==> src/rtl/lowampa_trig_pkg.sv <==
// Shared types for the low-amplitude trigger collection stage.
package lowampa_trig_pkg;

  typedef enum logic [1:0] {
    IDLE,
    GATHER,
    PRESENT,
    HOLDOFF
  } trig_state_e;

  localparam int unsigned DEF_NBEAMS    = 54;
  localparam int unsigned DEF_TIME_BITS = 32;

  // Trigger record at the default geometry; the top builds the same layout from its parameters.
  typedef struct packed {
    logic [DEF_NBEAMS-1:0]    mask;
    logic [DEF_TIME_BITS-1:0] ts;
  } trig_rec_t;

endpackage

==> src/rtl/lowampa_trig_collect_beam_stretch.sv <==
// Single-beam rising-edge detector and pulse stretcher feeding the scalers.
module beam_stretch #(
  parameter int unsigned STRETCH = 8
) (
  input  logic clk,
  input  logic resetn,
  input  logic trig,
  output logic rise,
  output logic stretch
);

  localparam int unsigned CW = $clog2(STRETCH + 1);

  logic          trig_q;
  logic [CW-1:0] cnt;
  logic [CW-1:0] cnt_nxt;

  assign rise = trig & ~trig_q;

  always_comb begin
    cnt_nxt = cnt;
    if (rise) begin
      cnt_nxt = CW'(STRETCH);
    end else if (cnt != '0) begin
      cnt_nxt = cnt - CW'(1);
    end
  end

  // trig_q resets high so a line already asserted at release is not seen as an edge.
  always_ff @(posedge clk) begin
    if (!resetn) begin
      trig_q  <= 1'b1;
      cnt     <= '0;
      stretch <= 1'b0;
    end else begin
      trig_q  <= trig;
      cnt     <= cnt_nxt;
      stretch <= (cnt_nxt != '0);
    end
  end

endmodule

==> src/rtl/lowampa_trig_collect.sv <==
// Collects per-beam trigger edges into timestamped records with holdoff and drop counting.
module lowampa_trig_collect
  import lowampa_trig_pkg::*;
#(
  parameter int unsigned NBEAMS     = 54,
  parameter int unsigned STRETCH    = 8,
  parameter int unsigned GATHER_LEN = 4,
  parameter int unsigned TIME_BITS  = 32,
  parameter int unsigned HOLD_BITS  = 16,
  parameter int unsigned DROP_BITS  = 16
) (
  input  logic                 tclk,
  input  logic                 tclk_resetn,
  input  logic [NBEAMS-1:0]    trig_i,
  input  logic [NBEAMS-1:0]    beam_mask_i,
  input  logic                 enable_i,
  input  logic [HOLD_BITS-1:0] holdoff_i,
  output logic [NBEAMS-1:0]    trig_stretch_o,
  output logic                 rec_valid_o,
  input  logic                 rec_ready_i,
  output logic [NBEAMS-1:0]    rec_mask_o,
  output logic [TIME_BITS-1:0] rec_time_o,
  output logic [DROP_BITS-1:0] dropped_o,
  input  logic                 dropped_clr_i
);

  localparam int unsigned GW = (GATHER_LEN > 1) ? $clog2(GATHER_LEN) : 1;

  logic [NBEAMS-1:0]    rise;
  logic [NBEAMS-1:0]    medge;
  logic                 any_medge;
  logic                 drop;
  trig_state_e          state;
  logic [TIME_BITS-1:0] tcnt;
  logic [GW-1:0]        gcnt;
  logic [HOLD_BITS-1:0] hcnt;

  for (genvar b = 0; b < NBEAMS; b++) begin : g_beam
    beam_stretch #(
      .STRETCH(STRETCH)
    ) u_stretch (
      .clk    (tclk),
      .resetn (tclk_resetn),
      .trig   (trig_i[b]),
      .rise   (rise[b]),
      .stretch(trig_stretch_o[b])
    );
  end

  assign medge     = rise & beam_mask_i;
  assign any_medge = |medge;

  // GATHER absorbs edges into the record, so only busy or disabled cycles lose triggers.
  assign drop = any_medge &&
                ((state == PRESENT) || (state == HOLDOFF) ||
                 ((state == IDLE) && !enable_i));

  always_ff @(posedge tclk) begin
    if (!tclk_resetn) begin
      state       <= IDLE;
      tcnt        <= '0;
      gcnt        <= '0;
      hcnt        <= '0;
      rec_valid_o <= 1'b0;
      rec_mask_o  <= '0;
      rec_time_o  <= '0;
      dropped_o   <= '0;
    end else begin
      tcnt <= tcnt + TIME_BITS'(1);

      if (dropped_clr_i) begin
        dropped_o <= drop ? DROP_BITS'(1) : '0;
      end else if (drop && (dropped_o != '1)) begin
        dropped_o <= dropped_o + DROP_BITS'(1);
      end

      case (state)
        IDLE: begin
          if (enable_i && any_medge) begin
            rec_time_o <= tcnt;
            rec_mask_o <= medge;
            if (GATHER_LEN == 1) begin
              state       <= PRESENT;
              rec_valid_o <= 1'b1;
            end else begin
              gcnt  <= GW'(GATHER_LEN - 1);
              state <= GATHER;
            end
          end
        end
        GATHER: begin
          rec_mask_o <= rec_mask_o | medge;
          gcnt       <= gcnt - GW'(1);
          if (gcnt == GW'(1)) begin
            state       <= PRESENT;
            rec_valid_o <= 1'b1;
          end
        end
        PRESENT: begin
          if (rec_ready_i) begin
            rec_valid_o <= 1'b0;
            if (holdoff_i == '0) begin
              state <= IDLE;
            end else begin
              hcnt  <= holdoff_i;
              state <= HOLDOFF;
            end
          end
        end
        HOLDOFF: begin
          hcnt <= hcnt - HOLD_BITS'(1);
          if (hcnt == HOLD_BITS'(1)) begin
            state <= IDLE;
          end
        end
        default: begin
          state <= IDLE;
        end
      endcase
    end
  end

endmodule
==> config.mk <==
export PLATFORM = ihp-sg13g2
export DESIGN_NAME = lowampa_trig_collect
export DESIGN_NICKNAME = d
export VERILOG_FILES = /design/src/rtl/lowampa_trig_pkg.sv /design/src/rtl/lowampa_trig_collect_beam_stretch.sv /design/src/rtl/lowampa_trig_collect.sv
export SDC_FILE = /design/constraint.sdc
export NUM_CORES = 1
export LEC_CHECK = 0
export BUFFER_PORTS_ARGS = -buffer_cell sg13g2_buf_2
export CORE_UTILIZATION = 59
export CTS_BUF_LIST = sg13g2_buf_4
export CTS_CLUSTER_SIZE = 6
export DETAILED_ROUTE_END_ITERATION = 8
export PLACE_DENSITY = 0.87
export SYNTH_ARGS = -nofsm -noshare
export SYNTH_HDL_FRONTEND = slang
export SYNTH_SLANG_ARGS = --single-unit
==> constraint.sdc <==
create_clock -name tclk -period 1.62 [get_ports tclk]
set_input_delay 0.324 -clock tclk [delete_from_list [all_inputs] [get_ports tclk]]
set_output_delay 0.324 -clock tclk [all_outputs]
set_load 0.1 [all_outputs]
==> results of run 1 <==
[path summary, 6_finish.rpt]
check,startpoint,end,slack (ns),depth (start not counted)
setup / recovery,g_beam[34].u_stretch.trig_q$_SDFF_PN1_,rec_mask_o[24]$_SDFFE_PN0P_,-0.19,11
hold / removal,holdoff_i[13],hcnt[13]$_SDFFE_PN0P_,0.09,3
setup reg to reg,g_beam[34].u_stretch.trig_q$_SDFF_PN1_,rec_mask_o[24]$_SDFFE_PN0P_,-0.19,11
hold reg to reg,rec_time_o[13]$_SDFFE_PN0P_,rec_time_o[13]$_SDFFE_PN0P_,0.30,2
[cell type report]
| cell class | count | area share, % |
|---|---|---|
| sequential | 479 | 47.5 |
| tie | 479 | 7.03 |
| timing repair buffer | 571 | 11.9 |
| multi-input combinational | 1574 | 29.8 |
| clock inverter | 30 | 0.334 |
| clock buffer | 113 | 3.32 |
| inverter | 14 | 0.158 |
[cell families after synthesis]
logic type	after synthesis	share of synthesized area, %
muxes	15	0.672
buffers and inverters	284	5.76
AOI/OAI and AO/OA	566	13.2
xor gates and xnor gates	27	0.967
DFF	479	57.9
other	1	0.0179
and+or+nand+nor	966	21.4
[report_power, final]
group / internal [mW] / switching [mW]
Clock: 2.61 / 2.81
Sequential: 16.3 / 0.201
Combinational: 0.754 / 1.34
[metrics by stage]
step / setup slack (ns) / setup TNS, ns / hold slack, ns / instance area [sq um] / power, mW
2_1_floorplan: 0.0394 / 0 / 0.278 / 44000 / 18.0
3_3_place_gp: -0.486 / -44.91 / 0.284 / 46800 / 18.5
3_5_place_dp: -0.460 / -41.25 / 0.290 / 46800 / 18.6
4_1_cts: -0.228 / -19.50 / 0.0151 / 49100 / 23.9
5_1_grt: -0.276 / -22.90 / 0.0188 / 49500 / 24.7
6_report: -0.187 / -14.34 / 0.0866 / 49500 / 24.0
[layer usage]
layer | vias to the layer above | routed length (microns) | share of wire [%] | global-route usage (%)
Metal1 | 9640 | - | - | -
Metal2 | 8580 | 45100 | 53 | 31.9
Metal3 | 682 | 35000 | 41 | 18.0
Metal4 | 8 | 5280 | 6.2 | 0.976
Metal5 | - | 94 | 0.11 | 0
[registers in the layout (all words and copies together) (netlist names)]
signal and count:
rec_mask_o 54, rec_valid_o 1, dropped_o 16, g_beam.u_stretch.stretch 54, rec_time_o 32, gcnt 2
hcnt 16, g_beam.u_stretch.trig_q 54, state 2, g_beam.u_stretch.cnt 216, tcnt 32
[placed cells by master, fill, tap and decap left out, types with 11 or more instances in the layout]
cell and instances:
buf_4 149, nor2_1 216, xor2_1 11, nand3_1 33, a21oi_1 299, mux2_1 15
nand2_1 210, and2_1 29, buf_16 11, or2_1 45, buf_2 309, nor3_1 96
nand3b_1 112, a21o_1 56, xnor2_1 16, dfrbpq_1 476, o21ai_1 200, buf_1 184
nand4_1 58, nand2b_1 131, tiehi 479, buf_8 29, inv_1 42
[worst max-delay path, cell delays in order (launching register included)]
cell and delay (ns):
dfrbpq_1 0.19, nand3b_1 0.09, buf_4 0.10, nand4_1 0.24, nor4_2 0.16, buf_2 0.14, nand4_1 0.12, buf_4 0.14
a21o_2 0.21, buf_8 0.12, buf_16 0.08, a21o_1 0.10
[repair_timing]
action / 4_1_cts / 5_1_grt
endpoints found under the setup margin: 103 / 109
cloned: 0 / 0
resized for setup: 55 / 26
pin swaps: 21 / 5
hold buffers: 0 / 2
hold endpoints to repair: 0 / 2
setup buffers: 10 / 6
==> flow_metrics.py, run 1 <==
metrics = {
    "critical_path": {
        "endpoint_kind": "flop",
        "critPathLaunchType": "flop",
        "worstSetupPathType": "flop to flop",
        "cp.required_ns": 1.96,
        "path_max_fanout": 8,
        "critPathArrivalTime_ns": 2.15,
    },
    "final_layout": {
        "nets": 3350,
        "drive_gt1_share_pct": 15.9,
        "instances_no_fill": 3260,
        "fillers": 2854,
        "final_util_pct": 73.5,
        "n_antenna_cell": 0,
        "syn_to_final_growth_pct": 22.1,
        "multi_input_area_sq_um": 14700,
        "seq_area_sq_um": 23500,
    },
    "cts": {
        "cts_made_buffers": 102,
        "htreeDepth": 4,
        "root_buffer": "buf_4",
        "clockBufferDepth": 3,
        "clkLatencyLatePin_ns": 0.47,
        "clkTransAtPathRegs_ns": 0.05,
        "tritoncts": "done",
        "clock_sinks": 479,
    },
    "sta": {
        "setup_ws_ns": -0.187,
        "setup_viol": 102,
        "finClkSkew_ns": 0.0258,
        "clock.fmax_mhz": 553,
        "slew_violations": 0,
        "hold_viol": 0,
        "drv_fanout": 1,
        "rsz0062_at_grt": "yes",
        "slew_headroom_pct": 88.5,
        "worstMarginPinSlew_ns": 0.287,
        "period_minus_slack_ns": 1.81,
        "post-route-period-util_pct": 112,
    },
    "yosys": {
        "synth_top_area_cell": "dfrbpq_1",
        "syn_inst": 2338,
        "synth_cell_types": 33,
        "synth_area_per_cell_sq_um": 17.3,
        "synth_area_leaders": "dfrbpq_1 58%, a21oi_1 6.8%, o21ai_1 4.5%, nor2_1 3.9%, buf_1 3.9%",
        "yosysMostFrequentCell": "dfrbpq_1",
        "synth_area_sq_um": 40500,
        "ys.flop_type": "dfrbpq_1",
        "ys_ff_latch": 479,
        "synth.top_cell.area_share_pct": 57.9,
        "yosys-top-cells-count": "479 x dfrbpq_1, 303 x a21oi_1, 216 x nor2_1, 215 x buf_1, 210 x nand2_1",
        "synth_warnings": 1,
        "yosysSeqAreaShare_pct": 57.9,
    },
    "global_route": {
        "antenna_found_initial": 0,
        "grt_pass1_wl_microns": 130000,
        "grt_pass1_vias": 18700,
        "grt-ovfl-total": 0,
        "grt_start_max_net_pins": 17,
        "grt_usage_pct": 12.3,
    },
    "power": {
        "power-per-cell-area_nw_per_um2": 486,
        "peakVddDrop_v": 0.0139,
        "total_leakage_power_nw": 1420,
    },
    "worst_hold_path": {
        "hold_path_class": "primary input to flop",
    },
    "outcome": {
        "failed_checks": "fanout limit, setup timing",
        "run_status": "complete, but fails checks",
    },
    "place": {
        "gp_congestion": 0.576,
        "post-place-cells": 3101,
        "dp_hpwl_microns": 68200,
        "port_buffers": 285,
    },
    "routing": {
        "drtIter0Drc": 1532,
        "final_antenna_net_count": 0,
        "num_vias": 18900,
        "drcViolationCount": 0,
        "vias_per_cell": 5.80,
        "wirelength_microns": 85400,
        "wl_per_cell_microns": 26.2,
        "drt_pass1_iterations": 5,
    },
    "floorplanning": {
        "io_pins": 286,
        "n_tap_cell": 0,
        "die-area_sq_um": 88200,
        "rows": 68,
        "coreArea_sq_um": 67200,
        "initial_core_util_pct": 60.3,
        "dieHeight_microns": 297,
        "fp.dieW_microns": 297,
    },
    "run": {
        "drv_cap": 0,
    },
}
Note: power is estimated with default switching activity, not from simulation.
==> run 2, diff against run 1 <==
==> constraint.sdc (replaced) <==
create_clock -name tclk -period 2 [get_ports tclk]
set_input_delay 0.4 -clock tclk [delete_from_list [all_inputs] [get_ports tclk]]
set_output_delay 0.4 -clock tclk [all_outputs]
set_load 0.1 [all_outputs]
==> run 2 against run 1 <==
Largest cell class unchanged. The flow finishes with violations (fanout limit). Critical endpoint is now rec_mask_o[33]$_SDFFE_PN0P_. First-iteration DRC count shrank 21%. Core utilization shrank 3.2 points. Setup slack gained 0.29 ns. Combinational power shrank 30%. Wire length shrank 4.1%.
==> flow_metrics.py, run 2 (synthesized netlist as in run 1, its figures left out) <==
metrics = {
    "final_layout": {
        "drive_gt1_share_pct": 14.3,
        "seq_area_sq_um": 23500,
        "final_cell_mix": "479 x dfrbpq_1, 479 x tiehi, 306 x buf_2, 303 x a21oi_1, 216 x nor2_1",
        "regMostFlops": "g_beam.u_stretch.cnt",
        "multi_input_area_sq_um": 14700,
        "nets": 3204,
        "largest_register_ffs": 216,
        "final_util_pct": 70.4,
        "syn_to_final_growth_pct": 16.8,
        "fillers": 3038,
        "n_antenna_cell": 0,
    },
    "critical_path": {
        "critPathArrivalTime_ns": 2.23,
        "r2r_slack_ns": 0.10,
        "worstSetupPathType": "flop to flop",
        "cp_slowest_cell": "nand4_1",
        "critPathLaunchType": "flop",
        "path_max_fanout": 8,
        "cp.required_ns": 2.33,
        "endpoint_kind": "flop",
        "cpMostUsedCell": "buf_2",
        "crit_path_cell_trace": "nand3b_1 > nand4_1 > nor4_2 > buf_2 > nand4_1 > buf_4 > buf_2 > buf_2 > a21oi_1 > a21o_1",
        "cpPeakStageDelay_ns": 0.31,
    },
    "routing": {
        "vias_per_cell": 5.84,
        "drt_pass1_iterations": 5,
        "final_antenna_net_count": 0,
        "num_vias": 18200,
        "topRoutingLayerUsed": "Metal5",
        "wl_per_cell_microns": 26.3,
        "drtIter0Drc": 1215,
        "wirelength_microns": 81900,
        "dr_wl_metal4_microns": 3870,
        "dr_wl_metal3_microns": 34500,
        "drcViolationCount": 0,
        "wl_metal2_microns": 43400,
    },
    "cts": {
        "hold_buffers": 0,
        "clock_sinks": 479,
        "clkTransAtPathRegs_ns": 0.05,
        "tritoncts": "done",
        "htreeDepth": 4,
        "clkLatencyLatePin_ns": 0.47,
        "cts_made_buffers": 101,
        "root_buffer": "buf_4",
        "clockBufferDepth": 3,
    },
    "place": {
        "gp_congestion": 0.570,
        "port_buffers": 285,
        "dp_hpwl_microns": 65600,
    },
    "floorplanning": {
        "n_tap_cell": 0,
        "initial_core_util_pct": 60.3,
        "rows": 68,
        "coreArea_sq_um": 67200,
        "dieHeight_microns": 297,
        "io_pins": 286,
        "die-area_sq_um": 88200,
        "fp.dieW_microns": 297,
    },
    "sta": {
        "finClkSkew_ns": 0.0299,
        "rsz0062_at_grt": "no",
        "slew_violations": 0,
        "clock.fmax_mhz": 527,
        "period_minus_slack_ns": 1.90,
        "drv_fanout": 1,
        "hold_viol": 0,
        "fin_tns_setup_ns": 0,
        "slew_headroom_pct": 84.3,
        "post-route-period-util_pct": 94.9,
        "worstMarginPinSlew_ns": 0.392,
        "holdWs_ns": 0.102,
        "setup_viol": 0,
    },
    "power": {
        "total_leakage_power_nw": 1500,
        "peakVddDrop_v": 0.00500,
        "power-per-cell-area_nw_per_um2": 407,
    },
    "global_route": {
        "antenna_found_initial": 0,
        "grt_pass1_wl_microns": 125000,
        "grt-ovfl-total": 0,
        "grt_usage_pct": 11.9,
        "grt_pass1_vias": 18000,
        "grt_start_max_net_pins": 17,
    },
    "worst_hold_path": {
        "hold_path_class": "primary input to flop",
    },
    "outcome": {
        "failed_checks": "fanout limit",
        "run_status": "complete, but fails checks",
    },
    "run": {
        "drv_cap": 0,
    },
}
==> run 2: cell count changes in the layout (fill, tap and decap cells not counted), sizes merged <==
cell / previous run / this run
buf: 682 / 539
dlygate4sd3: 2 / 0
inv: 44 / 39
==> run 2: report_power, final <==
group / total, mW / switching, mW / internal, mW
combinational: 1.48 / 1.04 / 0.444
clock: 4.38 / 2.27 / 2.10
sequential: 13.4 / 0.158 / 13.2
==> run 2: stage by stage <==
| step | instance area [sq um] | instances | setup slack (ns) | total power [mW] |
|---|---|---|---|---|
| floorplan | 44000 | 2816 | 0.367 | 14.6 |
| global placement | 45500 | 2971 | -0.229 | 14.9 |
| detailed placement | 45500 | 2971 | -0.246 | 15.0 |
| CTS | 47300 | 3110 | 0.0242 | 19.2 |
| global route | 47300 | 3110 | 0.000391 | 19.8 |
| finish | 47300 | 3110 | 0.102 | 19.2 |
==> run 2: layout make-up <==
class                      count  area share, %
inverter                      14          0.165
timing repair buffer         426           8.03
clock inverter                25          0.288
sequential                   479           49.6
multi-input combinational   1574           31.1
tie                          479           7.35
clock buffer                 113           3.47
==> run 2: per-layer routing <==
metal / track usage [%] / vias to the layer above
Metal5: 0 / -
Metal4: 0.628 / 6
Metal3: 17.9 / 559
Metal2: 30.3 / 8256
Metal1: - / 9330
==> run 2: critical path, delay by kind of cell, from the launching register on <==
family / cells / cell delay, ns
AO/OA/AOI/OAI: 2 / 0.22
buffers and inverters: 4 / 0.56
flip-flops: 1 / 0.19
AND/OR/NAND/NOR: 4 / 0.80
==> run 2: final timing paths <==
| kind | startpoint | end | cells past startpoint |
|---|---|---|---|
| worst max-delay path | g_beam[47].u_stretch.trig_q$_SDFF_PN1_ | rec_mask_o[33]$_SDFFE_PN0P_ | 10 |
| worst max register to register | g_beam[47].u_stretch.trig_q$_SDFF_PN1_ | rec_mask_o[33]$_SDFFE_PN0P_ | 10 |
| worst min register to register | rec_time_o[15]$_SDFFE_PN0P_ | rec_time_o[15]$_SDFFE_PN0P_ | 2 |
| worst min-delay path | trig_i[19] | g_beam[19].u_stretch.trig_q$_SDFF_PN1_ | 2 |
==> run 2: what timing repair did <==
item,CTS,global route
endpoints found under the setup margin,3,89
setup buffers,1,1
cloned,0,0
pin swaps,1,5
gates resized for setup,1,12
==> run 3, diff against run 2 <==
--- a/config.mk
+++ b/config.mk
@@ -10,7 +10,8 @@
 export CTS_BUF_LIST = sg13g2_buf_4
 export CTS_CLUSTER_SIZE = 6
 export DETAILED_ROUTE_END_ITERATION = 8
-export PLACE_DENSITY = 0.87
+export PLACE_DENSITY = 0.85
 export SYNTH_ARGS = -nofsm -noshare
 export SYNTH_HDL_FRONTEND = slang
+export SYNTH_HIERARCHICAL = 1
 export SYNTH_SLANG_ARGS = --single-unit
==> run 3 against run 2 <==
The run still ends with fanout limit unresolved. Cell count rose by 0.16%. Sequential cell count did not move. First-iteration DRC count fell by 0.82%. Die area fell by 0.29%.
==> flow_metrics.py, run 3 <==
metrics = {
    "yosys": {
        "yosysSeqAreaShare_pct": 58.1,
        "synthMuxAreaShare_pct": 0.270,
        "synth_area_sq_um": 40400,
        "syn_inst": 2196,
        "synth-simple-area-share_pct": 25.0,
        "synth_area_leaders": "dfrbpq_1 58%, nor3_2 6.6%, a21oi_1 5.5%, o21ai_1 4.8%, nand2_1 3.0%",
        "synth_top_area_cell": "dfrbpq_1",
        "synth_comb_area_leader": "simple AND/OR/NAND/NOR gates",
        "synth_warnings": 57,
        "yosys-top-cells-count": "479 x dfrbpq_1, 244 x a21oi_1, 214 x o21ai_1, 165 x nand2_1, 162 x nor3_2",
        "synth_compound_area_share_pct": 11.6,
        "ys.flop_type": "dfrbpq_1",
        "synth.top_cell.area_share_pct": 58.1,
        "synth_area_per_cell_sq_um": 18.4,
        "synth_cell_types": 36,
        "synth_xor_area_share_pct": 1.04,
        "yosysMostFrequentCell": "dfrbpq_1",
        "ys_ff_latch": 479,
    },
    "power": {
        "peakVddDrop_v": 0.00749,
        "pwr-share-clk_pct": 22.6,
        "total_leakage_power_nw": 1430,
        "switching_power_mw": 3.51,
        "p_sw_share_pct": 18.1,
        "p_int_mw": 15.9,
        "pwr-share-seq_pct": 69.2,
        "p_comb_share_pct": 8.2,
        "power-per-cell-area_nw_per_um2": 399,
    },
    "worst_hold_path": {
        "hold_path_class": "primary input to flop",
        "min_from": "trig_i[18]",
    },
    "sta": {
        "finClkSkew_ns": 0.0199,
        "holdWs_ns": 0.107,
        "hold_viol": 0,
        "post-route-period-util_pct": 91.5,
        "drv_fanout": 1,
        "period_minus_slack_ns": 1.83,
        "setup_viol": 0,
        "worstMarginPinSlew_ns": 0.390,
        "slew_violations": 0,
        "rsz0062_at_grt": "no",
        "fin_tns_setup_ns": 0,
        "slew_headroom_pct": 84.4,
        "clock.fmax_mhz": 546,
    },
    "routing": {
        "wirelength_microns": 78400,
        "num_vias": 17600,
        "drtIter0Drc": 1205,
        "final_antenna_net_count": 0,
        "wl_metal2_microns": 44600,
        "wl_per_cell_microns": 25.2,
        "dr_wl_metal4_microns": 2740,
        "drcViolationCount": 0,
        "vias_per_cell": 5.66,
        "dr_wl_metal3_microns": 31000,
        "drt_pass1_iterations": 4,
    },
    "cts": {
        "clkTransAtPathRegs_ns": 0.05,
        "cts_made_buffers": 102,
        "clockBufferDepth": 3,
        "htreeDepth": 4,
        "clock_sinks": 479,
        "hold_buffers": 0,
        "tritoncts": "done",
        "root_buffer": "buf_4",
        "clkLatencyLatePin_ns": 0.46,
    },
    "critical_path": {
        "endpoint_kind": "flop",
        "cp.required_ns": 2.33,
        "critPathArrivalTime_ns": 2.16,
        "path_max_fanout": 8,
        "r2r-start": "g_beam[12].u_stretch/trig_q$_SDFF_PN1_",
        "cp_slowest_cell": "nand4_1",
        "cpPeakStageDelay_ns": 0.28,
        "critPathLaunchType": "flop",
        "worstSetupPathType": "flop to flop",
        "startpoint": "g_beam[12].u_stretch/trig_q$_SDFF_PN1_",
        "crit_path_cell_trace": "nand2b_2 > inv_1 > a22oi_1 > nand4_1 > buf_8 > or3_1 > o21ai_1 > buf_2 > buf_8 > buf_2 > nand3_1 > o21ai_1",
    },
    "global_route": {
        "grt_usage_pct": 11.4,
        "grt-ovfl-total": 0,
        "metal4_usage_pct": 0.204,
        "grtUsagemetal2_pct": 31.0,
        "grt_pass1_vias": 17500,
        "grt_start_max_net_pins": 17,
        "top_usage_layer": "Metal2",
        "grt_pass1_wl_microns": 121000,
        "antenna_found_initial": 0,
        "grtUsagemetal3_pct": 16.1,
    },
    "final_layout": {
        "largest_register_ffs": 216,
        "fillers": 2986,
        "nets": 3205,
        "n_antenna_cell": 0,
        "drive_gt1_share_pct": 24.6,
        "final_util_pct": 72.4,
        "final_cell_mix": "479 x dfrbpq_1, 479 x tiehi, 306 x buf_2, 244 x a21oi_1, 214 x o21ai_1",
        "seq_area_sq_um": 23500,
        "regMostFlops": "g_beam.u_stretch/cnt",
        "multi_input_area_sq_um": 15300,
        "syn_to_final_growth_pct": 20.3,
    },
    "place": {
        "port_buffers": 285,
        "dp_hpwl_microns": 63200,
        "gp_congestion": 0.569,
    },
    "floorplanning": {
        "n_tap_cell": 0,
        "die-area_sq_um": 88000,
        "dieHeight_microns": 297,
        "io_pins": 286,
        "coreArea_sq_um": 67100,
        "rows": 68,
        "fp.dieW_microns": 297,
        "initial_core_util_pct": 60.2,
    },
    "run": {
        "drv_cap": 0,
    },
    "outcome": {
        "run_status": "complete, but fails checks",
        "failed_checks": "fanout limit",
    },
}
-- run 3: cell count changes after synthesis, sizes merged, moves of 35 or more --
| cell | before | now |
|---|---|---|
| inv | 14 | 132 |
| nand2b | 131 | 166 |
| a21o | 57 | 2 |
| tiehi | 1 | 55 |
| buf | 270 | 60 |
| nor2 | 216 | 130 |
| nand3b | 112 | 57 |
| nand3 | 33 | 99 |
| a21oi | 303 | 247 |
| nor3 | 98 | 177 |
-- run 3: power groups by stage --
| stage | sequential (mW) | clock (mW) | combinational [mW] |
|---|---|---|---|
| after detailed placement | 13.6 | 0 | 1.57 |
| after CTS | 13.4 | 4.42 | 1.57 |
| after global placement | 13.5 | 0 | 1.52 |
| after floorplan | 13.8 | 0 | 0.708 |
| final | 13.4 | 4.38 | 1.59 |
| after global routing | 13.4 | 4.82 | 1.73 |
-- run 3: critical path, delay by kind of cell (launching register included) --
kind,cells,cell delay [ns]
and+or+nand+nor,4,0.65
DFF,1,0.18
buffers and inverters,5,0.57
AOI/OAI and AO/OA,3,0.29
-- run 3: through the flow --
| stage | total power, mW | setup WS, ns | instances | area (sq um) |
|---|---|---|---|---|
| 4_1_cts | 19.4 | 0.126 | 3114 | 48600 |
| 3_3_place_gp | 15.1 | -0.110 | 2971 | 46800 |
| 5_1_grt | 20.0 | 0.0226 | 3115 | 48600 |
| 3_5_place_dp | 15.1 | -0.119 | 2971 | 46800 |
| 6_report | 19.4 | 0.170 | 3115 | 48600 |
| 2_1_floorplan | 14.6 | 0.257 | 2620 | 43500 |
-- run 3: final cells by class --
type | instances | share of cell area (%)
timing repair buffer | 412 | 7.80
inverter | 132 | 1.48
tie | 479 | 7.16
multi-input combinational | 1470 | 31.5
sequential | 479 | 48.3
clock inverter | 30 | 0.340
clock buffer | 113 | 3.38
-- run 3: path summary, 6_finish.rpt --
kind                                             to  slack (ns)  cells after the start
max reg2reg             rec_time_o[25]$_SDFFE_PN0P_        0.17                     12
min reg2reg             rec_time_o[24]$_SDFFE_PN0P_        0.29                      2
min          g_beam[18].u_stretch/trig_q$_SDFF_PN1_        0.11                      2
max                     rec_time_o[25]$_SDFFE_PN0P_        0.17                     12
-- run 3: per-layer routing --
metal / up-vias / part of all wire [%]
Metal4: 2 / 3.5
Metal3: 417 / 40
Metal5: - / 0
Metal1: 9243 / -
Metal2: 7969 / 57
-- run 3: kinds of logic after synthesis --
kind of cell | Yosys count
buffers and inverters | 192
DFF | 479
xor gates and xnor gates | 29
other | 55
AOI/OAI and AO/OA | 503
and+or+nand+nor | 932
muxes | 6
-- run 3: repair_timing --
| action | CTS | global route |
|---|---|---|
| gates resized for setup | 0 | 0 |
| hold endpoints to repair | 0 | 0 |
| setup buffers | 0 | 1 |
| endpoints found under the setup margin | 0 | 8 |
